Note: the PDK is modified. The flow below ran on IHP SG13G2 with a modified .lib file, in which the cells' delays, pin capacitances and power were randomly rescaled. The results are therefore not those of the original IHP SG13G2. The other PDK files (.lef, .gds, wire RC) are unchanged.

## src/rtl/psum_axis_pkg.sv

```systemverilog
// Shared types and helpers for the systolic-array result drain (psum_axis_tx).
package psum_axis_pkg;

    typedef enum logic {
        IDLE = 1'b0,
        SEND = 1'b1
    } tx_state_t;

    localparam int PSUM_W = 16;

    // Width of the beat counter: enough to index COLS/2 two-column beats.
    function automatic int beat_w(input int cols);
        return (cols / 2 <= 1) ? 1 : $clog2(cols / 2);
    endfunction

endpackage

```

## src/rtl/psum_col_fifo.sv

```systemverilog
// Per-column result FIFO: PSUM_W x DEPTH, extra pointer bit distinguishes full/empty.
// A push into a full FIFO is accepted only when the same cycle pops it.
module psum_col_fifo
    import psum_axis_pkg::*;
#(
    parameter int DEPTH = 4
) (
    input  logic              clk,
    input  logic              rst_n,
    input  logic              push,
    input  logic [PSUM_W-1:0] din,
    input  logic              pop,
    output logic              full,
    output logic              empty,
    output logic [PSUM_W-1:0] head
);

    localparam int AW = $clog2(DEPTH);

    logic [PSUM_W-1:0] mem [DEPTH];
    logic [AW:0]       wr_ptr;
    logic [AW:0]       rd_ptr;
    logic              do_push;
    logic              do_pop;

    assign empty   = (wr_ptr == rd_ptr);
    assign full    = (wr_ptr[AW] != rd_ptr[AW]) && (wr_ptr[AW-1:0] == rd_ptr[AW-1:0]);
    assign do_pop  = pop && !empty;
    assign do_push = push && (!full || do_pop);
    assign head    = mem[rd_ptr[AW-1:0]];

    // Pointer update; reset empties the FIFO.
    always_ff @(posedge clk or negedge rst_n) begin
        if (!rst_n) begin
            wr_ptr <= '0;
            rd_ptr <= '0;
        end else begin
            if (do_push) wr_ptr <= wr_ptr + 1'b1;
            if (do_pop)  rd_ptr <= rd_ptr + 1'b1;
        end
    end

    // Storage write; data needs no reset because pointers gate visibility.
    always_ff @(posedge clk) begin
        if (do_push) mem[wr_ptr[AW-1:0]] <= din;
    end

endmodule

```

## src/rtl/psum_axis_tx.sv

```systemverilog
// Systolic-array output drain: buffers column-skewed partial sums per column,
// reassembles one vector per row-pass and sends it as an AXI4-Stream packet,
// two 16-bit sums per 32-bit beat.
module psum_axis_tx
    import psum_axis_pkg::*;
#(
    parameter int COLS  = 32,
    parameter int DEPTH = 4
) (
    input  logic                     clk,
    input  logic                     rst_n,
    input  logic [COLS*PSUM_W-1:0]   partialsum_in,
    input  logic [COLS-1:0]          partialsum_in_valid,
    input  logic [$clog2(COLS)-1:0]  last_col,
    output logic [31:0]              m_axis_tdata,
    output logic [3:0]               m_axis_tkeep,
    output logic                     m_axis_tlast,
    output logic                     m_axis_tvalid,
    input  logic                     m_axis_tready,
    output logic                     overflow
);

    localparam int CW = $clog2(COLS);
    localparam int BW = beat_w(COLS);

    tx_state_t         state_q, state_d;
    logic [CW-1:0]     l_q;
    logic [BW-1:0]     beat_q;
    logic [BW-1:0]     last_idx;
    logic              on_last;
    logic              fire;
    logic              fire_last;
    logic              complete;
    logic              drop;
    logic [COLS-1:0]   col_en;
    logic [COLS-1:0]   pop_en;
    logic [COLS-1:0]   push_req;
    logic [COLS-1:0]   pop;
    logic [COLS-1:0]   full;
    logic [COLS-1:0]   empty;
    logic [PSUM_W-1:0] head [COLS];
    logic [BW:0]       lo_idx;
    logic [BW:0]       hi_idx;

    for (genvar j = 0; j < COLS; j++) begin : g_col
        // Push gating follows the live last_col; popping follows the latched L.
        assign col_en[j]   = (CW'(j) <= last_col);
        assign pop_en[j]   = (CW'(j) <= l_q);
        assign push_req[j] = partialsum_in_valid[j] && col_en[j];
        assign pop[j]      = fire_last && pop_en[j];

        psum_col_fifo #(.DEPTH(DEPTH)) u_fifo (
            .clk   (clk),
            .rst_n (rst_n),
            .push  (push_req[j]),
            .din   (partialsum_in[j*PSUM_W +: PSUM_W]),
            .pop   (pop[j]),
            .full  (full[j]),
            .empty (empty[j]),
            .head  (head[j])
        );
    end

    // N-1 = floor(L/2): the beat index carrying column L.
    assign last_idx  = BW'(l_q >> 1);
    assign on_last   = (beat_q == last_idx);
    assign fire      = (state_q == SEND) && m_axis_tready;
    assign fire_last = fire && on_last;
    assign complete  = ((empty & col_en) == '0);
    assign drop      = |(push_req & full & ~pop);
    assign lo_idx    = {beat_q, 1'b0};
    assign hi_idx    = {beat_q, 1'b1};

    // FSM state register.
    always_ff @(posedge clk or negedge rst_n) begin
        if (!rst_n) state_q <= IDLE;
        else        state_q <= state_d;
    end

    // FSM next state: start when every active column holds a result, finish on the last handshake.
    always_comb begin
        state_d = state_q;
        case (state_q)
            IDLE:    if (complete)  state_d = SEND;
            SEND:    if (fire_last) state_d = IDLE;
            default: state_d = IDLE;
        endcase
    end

    // Packet bookkeeping: latch L at packet start, advance the beat on each handshake.
    always_ff @(posedge clk or negedge rst_n) begin
        if (!rst_n) begin
            l_q    <= '0;
            beat_q <= '0;
        end else if (state_q == IDLE && complete) begin
            l_q    <= last_col;
            beat_q <= '0;
        end else if (fire) begin
            beat_q <= on_last ? '0 : beat_q + 1'b1;
        end
    end

    // Output mux: heads of the column pair for the current beat; odd tail half-beat masked.
    always_comb begin
        m_axis_tvalid = 1'b0;
        m_axis_tlast  = 1'b0;
        m_axis_tkeep  = 4'h0;
        m_axis_tdata  = 32'h0;
        if (state_q == SEND) begin
            m_axis_tvalid = 1'b1;
            m_axis_tlast  = on_last;
            if (on_last && !l_q[0]) begin
                m_axis_tkeep = 4'b0011;
                m_axis_tdata = {16'h0, head[lo_idx]};
            end else begin
                m_axis_tkeep = 4'b1111;
                m_axis_tdata = {head[hi_idx], head[lo_idx]};
            end
        end
    end

    // Sticky drop flag, cleared only by reset.
    always_ff @(posedge clk or negedge rst_n) begin
        if (!rst_n)    overflow <= 1'b0;
        else if (drop) overflow <= 1'b1;
    end

endmodule
```

## config.mk

```make
export PLATFORM = ihp-sg13g2
export DESIGN_NAME = psum_axis_tx
export DESIGN_NICKNAME = d
export VERILOG_FILES = /design/src/rtl/psum_axis_pkg.sv /design/src/rtl/psum_col_fifo.sv /design/src/rtl/psum_axis_tx.sv
export SDC_FILE = /design/constraint.sdc
export NUM_CORES = 2
export LEC_CHECK = 0
export ABC_CLOCK_PERIOD_IN_PS = 2040
export BUFFER_PORTS_ARGS = -buffer_cell sg13g2_buf_4
export CAP_MARGIN = 30
export CORE_MARGIN = 20
export CORE_UTILIZATION = 60
export DETAILED_ROUTE_END_ITERATION = 12
export GPL_TIMING_DRIVEN = 0
export HOLD_SLACK_MARGIN = 0.12
export LIB_FILES = /design/modified/sg13g2_stdcell_typ_1p20V_25C.lib
export MAX_ROUTING_LAYER = Metal4
export PLACE_DENSITY = 0.82
export RECOVER_POWER = 100
export SYNTH_ARGS = -nofsm -noshare
export SYNTH_HDL_FRONTEND = slang
export SYNTH_SLANG_ARGS = --single-unit
```

## constraint.sdc

```tcl
create_clock -name clk -period 2.04 [get_ports clk]
set_input_delay 0.204 -clock clk [delete_from_list [all_inputs] [get_ports clk]]
set_output_delay 0.204 -clock clk [all_outputs]
set_load 0.01 [all_outputs]
```

## ihp-sg13g2_excerpts/config.mk

```make
# Some lines of ihp-sg13g2/config.mk
# A value set with ?= is a default, which the design's own settings replace.
export DONT_USE_CELLS += \
sg13g2_lgcp_1 \
sg13g2_sighold \
sg13g2_slgcp_1 \
sg13g2_dfrbp_2
export IO_PLACER_V ?= Metal2
export IO_PLACER_H ?= Metal3
export MIN_ROUTING_LAYER    ?= Metal2
export MAX_ROUTING_LAYER    ?= Metal5
```

## ihp-sg13g2_excerpts/tech.lef

```lef
# Some lines of ihp-sg13g2/lef/sg13g2_tech.lef
LAYER Metal2
  TYPE ROUTING ;
  DIRECTION VERTICAL ;
  PITCH 0.48 ;
  WIDTH 0.20 ;
END Metal2
LAYER Metal3
  TYPE ROUTING ;
  DIRECTION HORIZONTAL ;
  PITCH 0.42 ;
  WIDTH 0.20 ;
END Metal3
LAYER Metal4
  TYPE ROUTING ;
  DIRECTION VERTICAL ;
  PITCH 0.48 ;
  WIDTH 0.20 ;
END Metal4
LAYER Metal5
  TYPE ROUTING ;
  DIRECTION HORIZONTAL ;
  PITCH 0.42 ;
  WIDTH 0.20 ;
END Metal5
# Some lines of ihp-sg13g2/lef/sg13g2_stdcell.lef
SITE CoreSite
  CLASS CORE ;
  SIZE 0.48 BY 3.78 ;
END CoreSite
```

## ihp-sg13g2_excerpts/setRC.tcl

```tcl
# Some lines of ihp-sg13g2/setRC.tcl
# kohm/um and pF/um, for estimates until the routed wires are extracted.
set_layer_rc -layer Metal2 -resistance 2.53519E-03 -capacitance 1.69121E-04
set_layer_rc -layer Metal3 -resistance 1.54329E-03 -capacitance 1.82832E-04
set_layer_rc -layer Metal4 -resistance 6.31424E-04 -capacitance 1.66454E-04
set_layer_rc -layer Metal5 -resistance 6.84051E-04 -capacitance 8.57431E-05
set_wire_rc -signal -resistance 2.07259E-03 -capacitance 1.73072E-04
set_wire_rc -clock -resistance 2.48603E-03 -capacitance 1.44812E-04
```

## ihp-sg13g2_excerpts/modified/cells.lib

```liberty
/* Modified .lib (not the original IHP SG13G2 values) */
/* An excerpt, not the whole library; the values are the modified ones that the flow read. It holds,
   for a selection of cell families, the type with the most instances after synthesis. Some cells of
   the worst setup path after synthesis are included. Some of that path's arcs have their delay
   table, with only the index points near the path's slews and loads. Where several tables fit an
   arc's edges, the slowest sets its delay; tables that set no delay on this path are left out.
   Further tables are examples, with their first few index points only. Everything else is left out.
   */
/* /design/modified/sg13g2_stdcell_typ_1p20V_25C.lib (modified) */
library (sg13g2_stdcell_typ_1p20V_25C) {
  delay_model : table_lookup;
  capacitive_load_unit (1,pf);
  leakage_power_unit : "1pW";
  time_unit : "1ns";
  voltage_unit : "1V";
  input_threshold_pct_fall : 50;
  input_threshold_pct_rise : 50;
  nom_voltage : 1.2;
  output_threshold_pct_fall : 50;
  output_threshold_pct_rise : 50;
  slew_lower_threshold_pct_fall : 20;
  slew_lower_threshold_pct_rise : 20;
  slew_upper_threshold_pct_fall : 80;
  slew_upper_threshold_pct_rise : 80;
  power_lut_template (POWER_7x7ds1) {
    variable_1 : input_transition_time;
    variable_2 : total_output_net_capacitance;
  }
  lu_table_template (TIMING_DELAY_7x7ds1) {
    variable_1 : input_net_transition;
    variable_2 : total_output_net_capacitance;
  }
  power_lut_template (passive_POWER_7x1ds1) {
    variable_1 : input_transition_time;
  }
  cell (sg13g2_a21oi_2) {
    area : 14.5152;
    cell_leakage_power : 320.524;
    pin (Y) {
      direction : "output";
      function : "!((A1*A2)+B1)";
    }
    pin (A1) {
      direction : "input";
      capacitance : 0.00581304;
    }
    pin (A2) {
      direction : "input";
      capacitance : 0.00608028;
    }
    pin (B1) {
      direction : "input";
      capacitance : 0.00564011;
    }
  }
  cell (sg13g2_a221oi_1) {
    area : 14.5152;
    pin (Y) {
      direction : "output";
      function : "!((A1*A2)+(B1*B2)+C1)";
      timing () {
        related_pin : "B1";
        timing_sense : negative_unate;
        timing_type : combinational;
        when : "(A1 * !A2 * B2 * !C1)";
        cell_rise (TIMING_DELAY_7x7ds1) {
          index_1 ("0.0186, 0.0966");
          index_2 ("0.001, 0.0234");
          values ( \
            "0.119294, 0.37029", \
            "0.152631, 0.407438" \
          );
        }
      }
    }
    pin (A1) {
      direction : "input";
      capacitance : 0.00296655;
    }
    pin (A2) {
      direction : "input";
      capacitance : 0.00300247;
    }
    pin (B1) {
      direction : "input";
      capacitance : 0.00292453;
    }
    pin (B2) {
      direction : "input";
      capacitance : 0.00302059;
    }
    pin (C1) {
      direction : "input";
      capacitance : 0.0028559;
    }
  }
  cell (sg13g2_and2_1) {
    area : 9.072;
    cell_leakage_power : 189.902;
    pin (X) {
      direction : "output";
      function : "(A*B)";
    }
    pin (A) {
      direction : "input";
      capacitance : 0.00259341;
    }
    pin (B) {
      direction : "input";
      capacitance : 0.00258684;
    }
  }
  cell (sg13g2_and2_2) {
    area : 10.8864;
    pin (X) {
      direction : "output";
      function : "(A*B)";
      timing () {
        related_pin : "B";
        timing_sense : positive_unate;
        timing_type : combinational;
        cell_rise (TIMING_DELAY_7x7ds1) {
          index_1 ("0.0186, 0.0966");
          index_2 ("0.001, 0.0468");
          values ( \
            "0.120071, 0.228263", \
            "0.166781, 0.275954" \
          );
        }
      }
    }
    pin (A) {
      direction : "input";
      capacitance : 0.00258941;
    }
    pin (B) {
      direction : "input";
      capacitance : 0.00260428;
    }
  }
  cell (sg13g2_buf_1) {
    area : 7.2576;
    cell_leakage_power : 143.412;
    pin (X) {
      direction : "output";
      function : "A";
      internal_power () {
        related_pin : "A";
        rise_power (POWER_7x7ds1) {
          index_1 ("0.0186, 0.0966");
          index_2 ("0.001, 0.0234, 0.039");
          values ( \
            "0.00754303, 0.00808423, 0.00807033", \
            "0.00718483, 0.00762843, 0.0077298" \
          );
        }
      }
    }
    pin (A) {
      direction : "input";
      capacitance : 0.00187861;
    }
  }
  cell (sg13g2_buf_16) {
    area : 45.36;
    pin (X) {
      direction : "output";
      function : "A";
      timing () {
        related_pin : "A";
        timing_sense : positive_unate;
        timing_type : combinational;
        cell_rise (TIMING_DELAY_7x7ds1) {
          index_1 ("0.0186, 0.0966");
          index_2 ("0.001, 0.3744, 0.624");
          values ( \
            "0.0481339, 0.11175, 0.149643", \
            "0.0805046, 0.145147, 0.18296" \
          );
        }
      }
    }
    pin (A) {
      direction : "input";
      capacitance : 0.0141514;
    }
  }
  cell (sg13g2_dfrbpq_1) {
    area : 48.9888;
    cell_leakage_power : 510.516;
    pin (Q) {
      direction : "output";
      function : "IQ";
      timing () {
        related_pin : "CLK";
        timing_sense : non_unate;
        timing_type : rising_edge;
        cell_rise (TIMING_DELAY_7x7ds1) {
          index_1 ("0.0186, 0.0966, 0.174");
          index_2 ("0.001, 0.0234, 0.039");
          values ( \
            "0.217274, 0.307963, 0.368172", \
            "0.269497, 0.360986, 0.421356", \
            "0.305177, 0.396498, 0.456853" \
          );
        }
      }
    }
    pin (CLK) {
      direction : "input";
      capacitance : 0.00210496;
      internal_power () {
        rise_power (passive_POWER_7x1ds1) {
          index_1 ("0.0186, 0.0966");
          values ( \
            "0.0149132, 0.0143917" \
          );
        }
      }
    }
    pin (D) {
      direction : "input";
      capacitance : 0.00107891;
    }
    pin (RESET_B) {
      direction : "input";
      capacitance : 0.00386586;
    }
    ff (IQ,IQN) {
      clear : "RESET_B'";
      clocked_on : "CLK";
      next_state : "D";
    }
  }
  cell (sg13g2_inv_1) {
    area : 5.4432;
    cell_leakage_power : 74.9738;
    pin (Y) {
      direction : "output";
      function : "!(A)";
      timing () {
        related_pin : "A";
        timing_sense : negative_unate;
        timing_type : combinational;
        cell_rise (TIMING_DELAY_7x7ds1) {
          index_1 ("0.0186, 0.0966");
          index_2 ("0.001, 0.0234");
          values ( \
            "0.0148066, 0.0611258", \
            "0.02868, 0.0917129" \
          );
        }
      }
    }
    pin (A) {
      direction : "input";
      capacitance : 0.00275275;
    }
  }
  cell (sg13g2_mux2_1) {
    area : 18.144;
    cell_leakage_power : 327.631;
    pin (X) {
      direction : "output";
      function : "(!S*A0)+(S*A1)";
      timing () {
        related_pin : "S";
        timing_sense : negative_unate;
        timing_type : combinational;
        when : "(A0 * !A1)";
        cell_fall (TIMING_DELAY_7x7ds1) {
          index_1 ("0.0186, 0.0966");
          index_2 ("0.001, 0.0234");
          values ( \
            "0.153854, 0.227199", \
            "0.190911, 0.264177" \
          );
        }
      }
      internal_power () {
        related_pin : "S";
        rise_power (POWER_7x7ds1) {
          index_1 ("0.0186, 0.0966, 0.174");
          index_2 ("0.001, 0.0234, 0.039");
          values ( \
            "0.0130705, 0.0136186, 0.0136582", \
            "0.012939, 0.0134593, 0.0135434", \
            "0.0128941, 0.0133124, 0.0134011" \
          );
        }
      }
    }
    pin (A0) {
      direction : "input";
      capacitance : 0.00291958;
    }
    pin (A1) {
      direction : "input";
      capacitance : 0.00302884;
    }
    pin (S) {
      direction : "input";
      capacitance : 0.00530283;
    }
  }
  cell (sg13g2_nand2_1) {
    area : 7.2576;
    cell_leakage_power : 90.9951;
    pin (Y) {
      direction : "output";
      function : "!(A*B)";
    }
    pin (A) {
      direction : "input";
      capacitance : 0.00242418;
    }
    pin (B) {
      direction : "input";
      capacitance : 0.00250162;
    }
  }
  cell (sg13g2_nand4_1) {
    area : 10.8864;
    pin (Y) {
      direction : "output";
      function : "!(A*B*C*D)";
      timing () {
        related_pin : "B";
        timing_sense : negative_unate;
        timing_type : combinational;
        cell_fall (TIMING_DELAY_7x7ds1) {
          index_1 ("0.0186, 0.0966");
          index_2 ("0.001, 0.0234");
          values ( \
            "0.0576908, 0.20185", \
            "0.0786546, 0.227792" \
          );
        }
      }
    }
    pin (A) {
      direction : "input";
      capacitance : 0.00241167;
    }
    pin (B) {
      direction : "input";
      capacitance : 0.00252869;
    }
    pin (C) {
      direction : "input";
      capacitance : 0.00254442;
    }
    pin (D) {
      direction : "input";
      capacitance : 0.00251945;
    }
  }
  cell (sg13g2_nor2_1) {
    area : 7.2576;
    cell_leakage_power : 60.5342;
    pin (Y) {
      direction : "output";
      function : "!(A+B)";
    }
    pin (A) {
      direction : "input";
      capacitance : 0.00304068;
    }
    pin (B) {
      direction : "input";
      capacitance : 0.00291906;
    }
  }
  cell (sg13g2_nor2b_2) {
    area : 12.7008;
    pin (Y) {
      direction : "output";
      function : "!(A+!B_N)";
      timing () {
        related_pin : "B_N";
        timing_sense : positive_unate;
        timing_type : combinational;
        cell_rise (TIMING_DELAY_7x7ds1) {
          index_1 ("0.0186, 0.0966");
          index_2 ("0.001, 0.0468, 0.078");
          values ( \
            "0.0573468, 0.156207, 0.221759", \
            "0.0851063, 0.184053, 0.249813" \
          );
        }
      }
    }
    pin (A) {
      direction : "input";
      capacitance : 0.00567165;
    }
    pin (B_N) {
      direction : "input";
      capacitance : 0.00268047;
    }
  }
  cell (sg13g2_o21ai_1) {
    area : 9.072;
    cell_leakage_power : 154.501;
    pin (Y) {
      direction : "output";
      function : "!((A1+A2)*B1)";
      timing () {
        related_pin : "A1";
        timing_sense : negative_unate;
        timing_type : combinational;
        cell_rise (TIMING_DELAY_7x7ds1) {
          index_1 ("0.0186, 0.0966");
          index_2 ("0.001, 0.0234, 0.039");
          values ( \
            "0.0661731, 0.221391, 0.327674", \
            "0.0943948, 0.253472, 0.360035" \
          );
        }
      }
    }
    pin (A1) {
      direction : "input";
      capacitance : 0.00269724;
    }
    pin (A2) {
      direction : "input";
      capacitance : 0.00267248;
    }
    pin (B1) {
      direction : "input";
      capacitance : 0.0025677;
    }
  }
  cell (sg13g2_or2_1) {
    area : 9.072;
    cell_leakage_power : 157.406;
    pin (X) {
      direction : "output";
      function : "(A+B)";
      timing () {
        related_pin : "A";
        timing_sense : positive_unate;
        timing_type : combinational;
        cell_rise (TIMING_DELAY_7x7ds1) {
          index_1 ("0.0186, 0.0966, 0.174");
          index_2 ("0.001, 0.0234");
          values ( \
            "0.043966, 0.095426", \
            "0.0729537, 0.124822", \
            "0.0916477, 0.144194" \
          );
        }
      }
    }
    pin (A) {
      direction : "input";
      capacitance : 0.00212313;
    }
    pin (B) {
      direction : "input";
      capacitance : 0.00197552;
    }
  }
  cell (sg13g2_tiehi) {
    area : 7.2576;
    cell_leakage_power : 74.9053;
    pin (L_HI) {
      direction : "output";
      function : "1";
    }
  }
  cell (sg13g2_xnor2_1) {
    area : 14.5152;
    cell_leakage_power : 175.29;
    pin (Y) {
      direction : "output";
      function : "!(A^B)";
      timing () {
        related_pin : "A";
        timing_sense : positive_unate;
        timing_type : combinational;
        when : "B";
        cell_rise (TIMING_DELAY_7x7ds1) {
          index_1 ("0.0186, 0.0966");
          index_2 ("0.001, 0.0234");
          values ( \
            "0.0597983, 0.11554", \
            "0.0852062, 0.141756" \
          );
        }
      }
    }
    pin (A) {
      direction : "input";
      capacitance : 0.00505961;
    }
    pin (B) {
      direction : "input";
      capacitance : 0.00457948;
    }
  }
}
```

(results with the modified .lib)
Word level (Yosys, flattened, before mapping)
Memories as Yosys holds them, arrays and structs flattened.
Cells that the tools add are included.
- register bits: 203
- RAM bits: 2048
- input port bits: 552
- output and inout port bits: 39
- word-level logic and storage cells: 677
- memories: 32
- memory list (name ; depth ; width ; read ports ; clocked after memory_dff ; write ports ; line ; RTL):
    g_col[0].u_fifo.mem ; 4 ; 16 ; 1 ; 0 ; 1 ; psum_col_fifo.sv:20 ; logic [PSUM_W-1:0] mem [DEPTH];
    g_col[10].u_fifo.mem ; 4 ; 16 ; 1 ; 0 ; 1 ; psum_col_fifo.sv:20 ;
    g_col[11].u_fifo.mem ; 4 ; 16 ; 1 ; 0 ; 1 ; psum_col_fifo.sv:20 ;
    g_col[12].u_fifo.mem ; 4 ; 16 ; 1 ; 0 ; 1 ; psum_col_fifo.sv:20 ;
    g_col[13].u_fifo.mem ; 4 ; 16 ; 1 ; 0 ; 1 ; psum_col_fifo.sv:20 ;
    g_col[14].u_fifo.mem ; 4 ; 16 ; 1 ; 0 ; 1 ; psum_col_fifo.sv:20 ;
    26 more memories ; - ; - ; - ; - ; - ; - ;
- add/sub/neg operators: 65
- order comparisons: 64
- eq/ne operators: 97
- mux-type cells: 82
- bitwise logic cells: 7
- reductions and logical operators: 262
- operators by type and width (cell ; count):
    $add 3x1->3 const B ; 64
    $logic_and 1x1->1 ; 162
    $bmux 16 s5 ; 2
    $le 5x5->1 const A ; 32
    $and 32x32->32 ; 3
    $eq 3x3->1 ; 32
    $le 4x5->1 const A ; 16
    $mux 1 ; 68
    $logic_not 1->1 ; 65
    $eq 2x2->1 ; 32
    $mux 16 ; 4
    $mux 32 ; 2
    $le 3x5->1 const A ; 8
    $logic_not 32->1 ; 1
    $logic_or 1x1->1 ; 32
    $ne 1x1->1 ; 32
    $not 32->32 ; 1
    $reduce_or 32->1 ; 1
    $le 2x5->1 const A ; 4
    $mux 4 ; 5
    $ge 6x6->1 const B ; 2
    $not 5->6 ; 2
    $le 1x5->1 const A ; 2
    $add 4x1->4 const B ; 1
    other kinds (4) ; 4

Depth between registers and ports, before layout
- depth in word-level cells: 8
- depth in mapped cells: 14
- gate-level depth less buffers: 7

Hierarchy
A second synthesis with hierarchy kept.
- cells, all modules: 6693
- area total of the unflattened synthesis: 193612.1 um^2
- modules (own cells, without submodules) (module ; instances ; cells an instance ; area each (um^2) ; seq. area each (um^2)):
    psum_col_fifo ; 32 ; 190 ; 5709.9 ; 3429.2
    psum_axis_tx ; 1 ; 613 ; 10894.8 ; 538.9

Worst setup path after synthesis
No wires, ideal clock.
- path type: register to register
- from: register beat_q[3]
- to: memory g_col[17].u_fifo.mem[2][10]
- library setup time: 170 ps
- arrival: 1631 ps
- required time: 1870 ps
- setup slack: 239 ps
- stages on the path, launching flop included: 14
- path buffers: 6
- clock period less this slack: 1801 ps
- cell sequence: dfrbpq_1 buf_16 xnor2_1 and4_1 buf_8 nand4_1 buf_4 a221oi_1 buf_2 nor2b_2 and2_2 buf_8 buf_16 mux2_1
- word-level cells in the longest chain between the ends: 8
- RTL lines (item ; line ; RTL):
    start, declared ; psum_axis_tx.sv:28 ; logic [BW-1:0] beat_q;
    start signal, assigned ; psum_axis_tx.sv:99 ; beat_q <= on_last ? '0 : beat_q + 1'b1;
    $eq 4x4->1 ; psum_axis_tx.sv:66 ; assign on_last = (beat_q == last_idx);
    $logic_and 1x1->1 ; psum_axis_tx.sv:68 ; assign fire_last = fire && on_last;
    $logic_and 1x1->1 ; psum_axis_tx.sv:50 ; assign pop[j] = fire_last && pop_en[j];
    $logic_and 1x1->1 ; psum_col_fifo.sv:28 ; assign do_pop = pop && !empty;
    $logic_or 1x1->1 ; psum_col_fifo.sv:29 ; assign do_push = push && (!full || do_pop);
    $logic_and 1x1->1 ; psum_col_fifo.sv:29 ;
    $mux 1 ; psum_col_fifo.sv:45 ; if (do_push) mem[wr_ptr[AW-1:0]] <= din;
    $mux 1 (not written as such) ; psum_col_fifo.sv:45 ;
    end, declared ; psum_col_fifo.sv:20 ;
Every way passes these cells.

Worst setup path in the final report
- from: register state_q
- to: register overflow
- word-level cells in the longest chain between the ends: 6
- elaborated cells on any way between the ends: 36
- those cells by class: 2 x bitwise; 34 x reduce/logical
- RTL lines (item ; line ; RTL):
    start, declared ; psum_axis_tx.sv:26 ; tx_state_t state_q, state_d;
    start signal, assigned ; psum_axis_tx.sv:77 ; else state_q <= state_d;
    $logic_and 1x1->1 * ; psum_axis_tx.sv:67 ; assign fire = (state_q == SEND) && m_axis_tready;
    $logic_and 1x1->1 * ; psum_axis_tx.sv:68 ;
    $logic_and 1x1->1 ; psum_axis_tx.sv:50 ;
    $not 32->32 * ; psum_axis_tx.sv:70 ; assign drop = |(push_req & full & ~pop);
    $and 32x32->32 * ; psum_axis_tx.sv:70 ;
    $reduce_or 32->1 * ; psum_axis_tx.sv:70 ;
    end signal, assigned ; psum_axis_tx.sv:124 ; if (!rst_n) overflow <= 1'b0;
    end signal, assigned ; psum_axis_tx.sv:125 ; else if (drop) overflow <= 1'b1;
    end, declared ; psum_axis_tx.sv:20 ; output logic overflow
Mark *: on every way between the ends. The rest lies on a longest branch, timed or not.
A chain may end at the register's enable or synchronous reset.

The excerpt's cells in the synthesized netlist
- instances and area (cell type ; count ; area of all instances (um^2)):
    dfrbpq_1 ; 2251 ; 110273.8
    mux2_1 ; 2053 ; 37249.6
    buf_1 ; 791 ; 5740.8
    xnor2_1 ; 211 ; 3062.7
    nand2_1 ; 120 ; 870.9
    nor2_1 ; 94 ; 682.2
    and2_1 ; 40 ; 362.9
    o21ai_1 ; 34 ; 308.4
    a21oi_2 ; 27 ; 391.9
    nand4_1 ; 25 ; 272.2
    inv_1 ; 23 ; 125.2
    or2_1 ; 22 ; 199.6
    nor2b_2 ; 8 ; 101.6
    buf_16 ; 6 ; 272.2
    a221oi_1 ; 6 ; 87.1
    and2_2 ; 1 ; 10.9
    tiehi ; 1 ; 7.3
    types not in the excerpt (21) ; 1422 ; 35581.9
    total ; 7135 ; 195601.1

Worst setup path after synthesis, arc by arc
No wires, ideal clock.
- path type: register to register
- launch clock arrival: 0.0000 ns
- arc by arc (cell type ; arc ; edge in and out ; input transition (ns) ; load capacitance (pF) ; arc delay (ns) ; output arrival (ns)):
    dfrbpq_1 ; CLK -> Q ; rise -> rise ; 0.0000 ; 0.0144 ; 0.2589 ; 0.2589
    buf_16 ; A -> X ; rise -> rise ; 0.0953 ; 0.0321 ; 0.0853 ; 0.3442
    xnor2_1 ; A -> Y ; rise -> rise ; 0.0219 ; 0.0052 ; 0.0714 ; 0.4156
    and4_1 ; C -> X ; rise -> rise ; 0.0601 ; 0.0072 ; 0.2418 ; 0.6574
    buf_8 ; A -> X ; rise -> rise ; 0.0768 ; 0.0242 ; 0.0802 ; 0.7376
    nand4_1 ; B -> Y ; rise -> fall ; 0.0242 ; 0.0029 ; 0.0717 ; 0.8094
    buf_4 ; A -> X ; fall -> fall ; 0.0596 ; 0.0082 ; 0.0750 ; 0.8843
    a221oi_1 ; B1 -> Y ; fall -> rise ; 0.0198 ; 0.0022 ; 0.1334 ; 1.0177
    buf_2 ; A -> X ; rise -> rise ; 0.1224 ; 0.0126 ; 0.1030 ; 1.1207
    nor2b_2 ; B_N -> Y ; rise -> rise ; 0.0357 ; 0.0050 ; 0.0720 ; 1.1927
    and2_2 ; B -> X ; rise -> rise ; 0.0306 ; 0.0072 ; 0.1420 ; 1.3347
    buf_8 ; A -> X ; rise -> rise ; 0.0497 ; 0.0465 ; 0.0764 ; 1.4111
    buf_16 ; A -> X ; rise -> rise ; 0.0323 ; 0.0535 ; 0.0628 ; 1.4739
    mux2_1 ; S -> X ; rise -> fall ; 0.0239 ; 0.0011 ; 0.1567 ; 1.6306
- arrival: 1.6306 ns
- required time: 1.8695 ns
- setup slack: 0.2389 ns

(results with the modified .lib)
==> results.sh <==
export IMPL_postSynthCellCount=7135
export IMPL_clock_sinks=2251
export IMPL_clk_pin_slew_worst_paths_ns=0.02
export IMPL_drc=0
export IMPL_grt_pass1_vias=72250
export IMPL_criticalPathCategory="flop to flop"
export IMPL_power_density_mw_per_mm2=984.1
export IMPL_antenna_found_initial=36
export IMPL_yosysUniqueCellTypes=38
export IMPL_fmax_mhz=384.8
export IMPL_netlist_area_mm2=0.1956
export IMPL_ioPinCount=591
export IMPL_overflow=0
export IMPL_cts_tree="done"
export IMPL_seq_area_mm2=0.1103
export IMPL_finalSetupViolCount=1510
export IMPL_grt_max_degree=17
export IMPL_min_period_ns=2.598
export IMPL_fin_area_mm2=0.2468
export IMPL_syn_to_final_growth_pct=26.18
export IMPL_track_usage=0.1992
export IMPL_syn_avg_cell_area_um2=27.41
export IMPL_first_iter_violations=3534
export IMPL_min_from="partialsum_in_valid[31]"
export IMPL_die_x_um=611.0
export IMPL_timing_slew_headroom=0.8224
export IMPL_tightest_slew_ns=0.4454
export IMPL_violations="max-fanout violations, negative setup slack"
export IMPL_cpPeakStageDelay_ns=0.41
export IMPL_critPathMaxFanout=8
export IMPL_portBuffers=73
export IMPL_outcome="finished, violations left"
export IMPL_final_antenna_net_count=0
export IMPL_crit_path_frequent_cell="buf_2"
export IMPL_ir_worst_vdd_mv=24.04
export IMPL_synth_yosys_seq_area_share=0.5638
export IMPL_htreeDepth=6
export IMPL_worstPathRequired_ns=2.19
export IMPL_setup_ws_ns=-0.5585
export IMPL_drv_fanout=2
export IMPL_cp_start_kind="flop"
export IMPL_die_h_um=611.0
export IMPL_rsz0062_at_grt="true"
export IMPL_min_period_over_period=1.274
export IMPL_root_buffer="buf_16"
export IMPL_rows=150
export IMPL_arrival_ns=2.75
export IMPL_wl_per_cell_um=40.60
export IMPL_path_cells="buf_2, and2_1, buf_2, buf_2, buf_1, nand4_1, buf_4, and2_2, a22oi_1, and4_2, nand4_1"
export IMPL_critPathLaunch="state_q"
export IMPL_hp_class="primary input to flop"
export IMPL_synth_area_leader_cell="dfrbpq_1"
export IMPL_yosys_register_bits=2251
export IMPL_multi_input_area_mm2=0.07382
export IMPL_slew_viol_final=0
export IMPL_hold_viol=0
export IMPL_dieArea_mm2=0.3733
export IMPL_drt_first_pass_iters=5
export IMPL_slowest_stage="and4_2"
export IMPL_skew_ns=0.01580
export IMPL_end_kind="flop"
export IMPL_r2r_start="state_q"
export IMPL_maxCapViolCount=0
export IMPL_grt_pass1_wl_mm=618.6
export IMPL_hpwl_mm=330.3
export IMPL_final_cell_count_no_fill=10750
export IMPL_dp_cells=9607
export IMPL_core_mm2=0.3236
export IMPL_routed_wl_mm=436.3
export IMPL_taps=0
export IMPL_cts_buffers_inserted=363
export IMPL_fill_cells=10940
export IMPL_gp_congestion=0.6316
export IMPL_drive_gt1_frac=0.1145
export IMPL_p_leak_nw=9005
export IMPL_setup_tns_ns=-315.35
export IMPL_synth_area_top_cells="dfrbpq_1 56%, mux2_1 19%, mux4_1 13%, buf_1 2.9%, xnor2_1 1.6%"
export IMPL_drt_vias_per_instance=6.223
export IMPL_power_mw=242.9
export IMPL_clk_path_buf_depth=4
export IMPL_clk_latency_ns=0.38
export IMPL_synth_top_area_share=0.5638
export IMPL_initial_core_util=0.6045
export IMPL_place_area_mm2=0.2141
export IMPL_num_vias=66870
export IMPL_ys_warn_count=1
export IMPL_fin_nets=11240
==> synthesized netlist by cell type (all sizes together) <==
| cell | instances |
|---|---|
| dfrbpq | 2251 |
| mux2 | 2053 |
| buf | 1141 |
| mux4 | 672 |
| xnor2 | 211 |
| nand2 | 128 |
| nand3 | 104 |
| nor2 | 94 |
| xor2 | 83 |
| nor2b | 57 |
| a21oi | 52 |
| and2 | 41 |
| o21ai | 34 |
| nand3b | 33 |
| nor3 | 26 |
| nand2b | 25 |
| nand4 | 25 |
| inv | 23 |
| or2 | 22 |
| and3 | 12 |
| nor4 | 10 |
| a22oi | 9 |
| a21o | 7 |
| and4 | 7 |
| a221oi | 6 |
| or4 | 5 |
| or3 | 3 |
| tiehi | 1 |
==> cell type report <==
| type | count | area share |
|---|---|---|
| inverter | 23 | 0.0005073 |
| timing repair buffer | 1147 | 0.06862 |
| tie | 2048 | 0.06022 |
| antenna | 24 | 0.0005293 |
| clock inverter | 1 | 0.00004411 |
| multi-input combinational | 3719 | 0.2991 |
| clock buffer | 401 | 0.07370 |
| sequential | 2251 | 0.4469 |
| buffer | 1131 | 0.05037 |
==> cells by family after synthesis <==
kind of cell | count (synthesis) | share of synthesized area
buffers and inverters | 1164 | 0.05959
DFF | 2251 | 0.5638
muxes | 2725 | 0.3213
AOI/OAI and AO/OA | 108 | 0.006139
other | 1 | 0.00003710
and+or+nand+nor | 592 | 0.02731
xor gates and xnor gates | 294 | 0.02182
==> cells in the final DEF (no fill, tap or decap), types with 9 or more instances in the layout <==
master	n
dfrbpq_1	2242
mux2_1	2053
tiehi	2048
buf_1	1008
mux4_1	672
dlygate4sd3_1	540
buf_16	446
buf_4	271
buf_8	241
xnor2_1	211
buf_2	172
nand2_1	115
nand3_1	104
nor2_1	85
xor2_1	83
nor2b_1	41
o21ai_1	34
nand3b_1	33
and2_1	28
a21oi_2	28
nand4_1	25
nand2b_1	25
antennanp	24
a21oi_1	24
inv_1	23
nor3_1	22
or2_1	22
nor2b_2	16
and2_2	13
nand2_2	13
and3_1	11
a22oi_1	9
nor2_2	9
dfrbpq_2	9
==> worst paths after layout <==
check	cells past startpoint	end	slack [ns]
max	11	overflow	-0.56
min	6	g_col[31].u_fifo.wr_ptr[0]	0.27
max reg2reg	11	overflow	-0.56
min reg2reg	1	g_col[0].u_fifo.rd_ptr[2]	0.36
max in group asynchronous	6	g_col[24].u_fifo.wr_ptr[0]	0.40
min in group asynchronous	3	g_col[2].u_fifo.wr_ptr[2]	0.60
==> metrics by stage <==
stage               utilization  hold WS (ns)  setup WS, ns
global route             0.7627        0.1706       -0.7184
CTS                      0.7542        0.1381       -0.5996
global placement         0.6536        0.3462       -0.6472
floorplan                     -        0.3320        0.2389
finish                   0.7627        0.2668       -0.5585
detailed placement       0.6615        0.3496        -1.014
==> critical path, delay by kind of cell, from the launching register on <==
family	cells	cell delay, ns
flops	1	0.32
buf+inv	5	0.61
compound gates	1	0.25
simple gates	5	1.21
==> flip-flops by register name, summed over array words and instances, names as in the netlist <==
| name | flops |
|---|---|
| g_col.u_fifo.mem | 2048 |
| g_col.u_fifo.rd_ptr | 96 |
| g_col.u_fifo.wr_ptr | 96 |
| l_q | 5 |
| beat_q | 4 |
| overflow | 1 |
| state_q | 1 |
==> layer usage <==
layer,routed length [µm],vias up,GRT usage,part of all wire
Metal1,-,33140,-,-
Metal2,234200,32390,0.3576,0.54
Metal3,189600,1340,0.2293,0.43
Metal4,12500,0,0.003783,0.029
Metal5,0,-,-,0
==> repair_timing <==
| item | in CTS | in global routing |
|---|---|---|
| hold buffers | 540 | 0 |
| endpoints found under the setup margin | 1734 | 1953 |
| pin swaps | 12 | 34 |
| gates cloned | 0 | 0 |
| endpoints found under the hold margin | 2099 | 0 |
| setup buffers | 41 | 144 |
| resized for setup | 558 | 217 |
==> power by group <==
| part | total (mW) | switching [mW] | internal (mW) |
|---|---|---|---|
| logic | 66.9 | 21.9 | 45.0 |
| registers | 126 | 7.41 | 119 |
| clock network | 49.8 | 12.1 | 37.7 |
| total | 243 | 41.4 | 201 |
(Power assumes the default switching activity.)
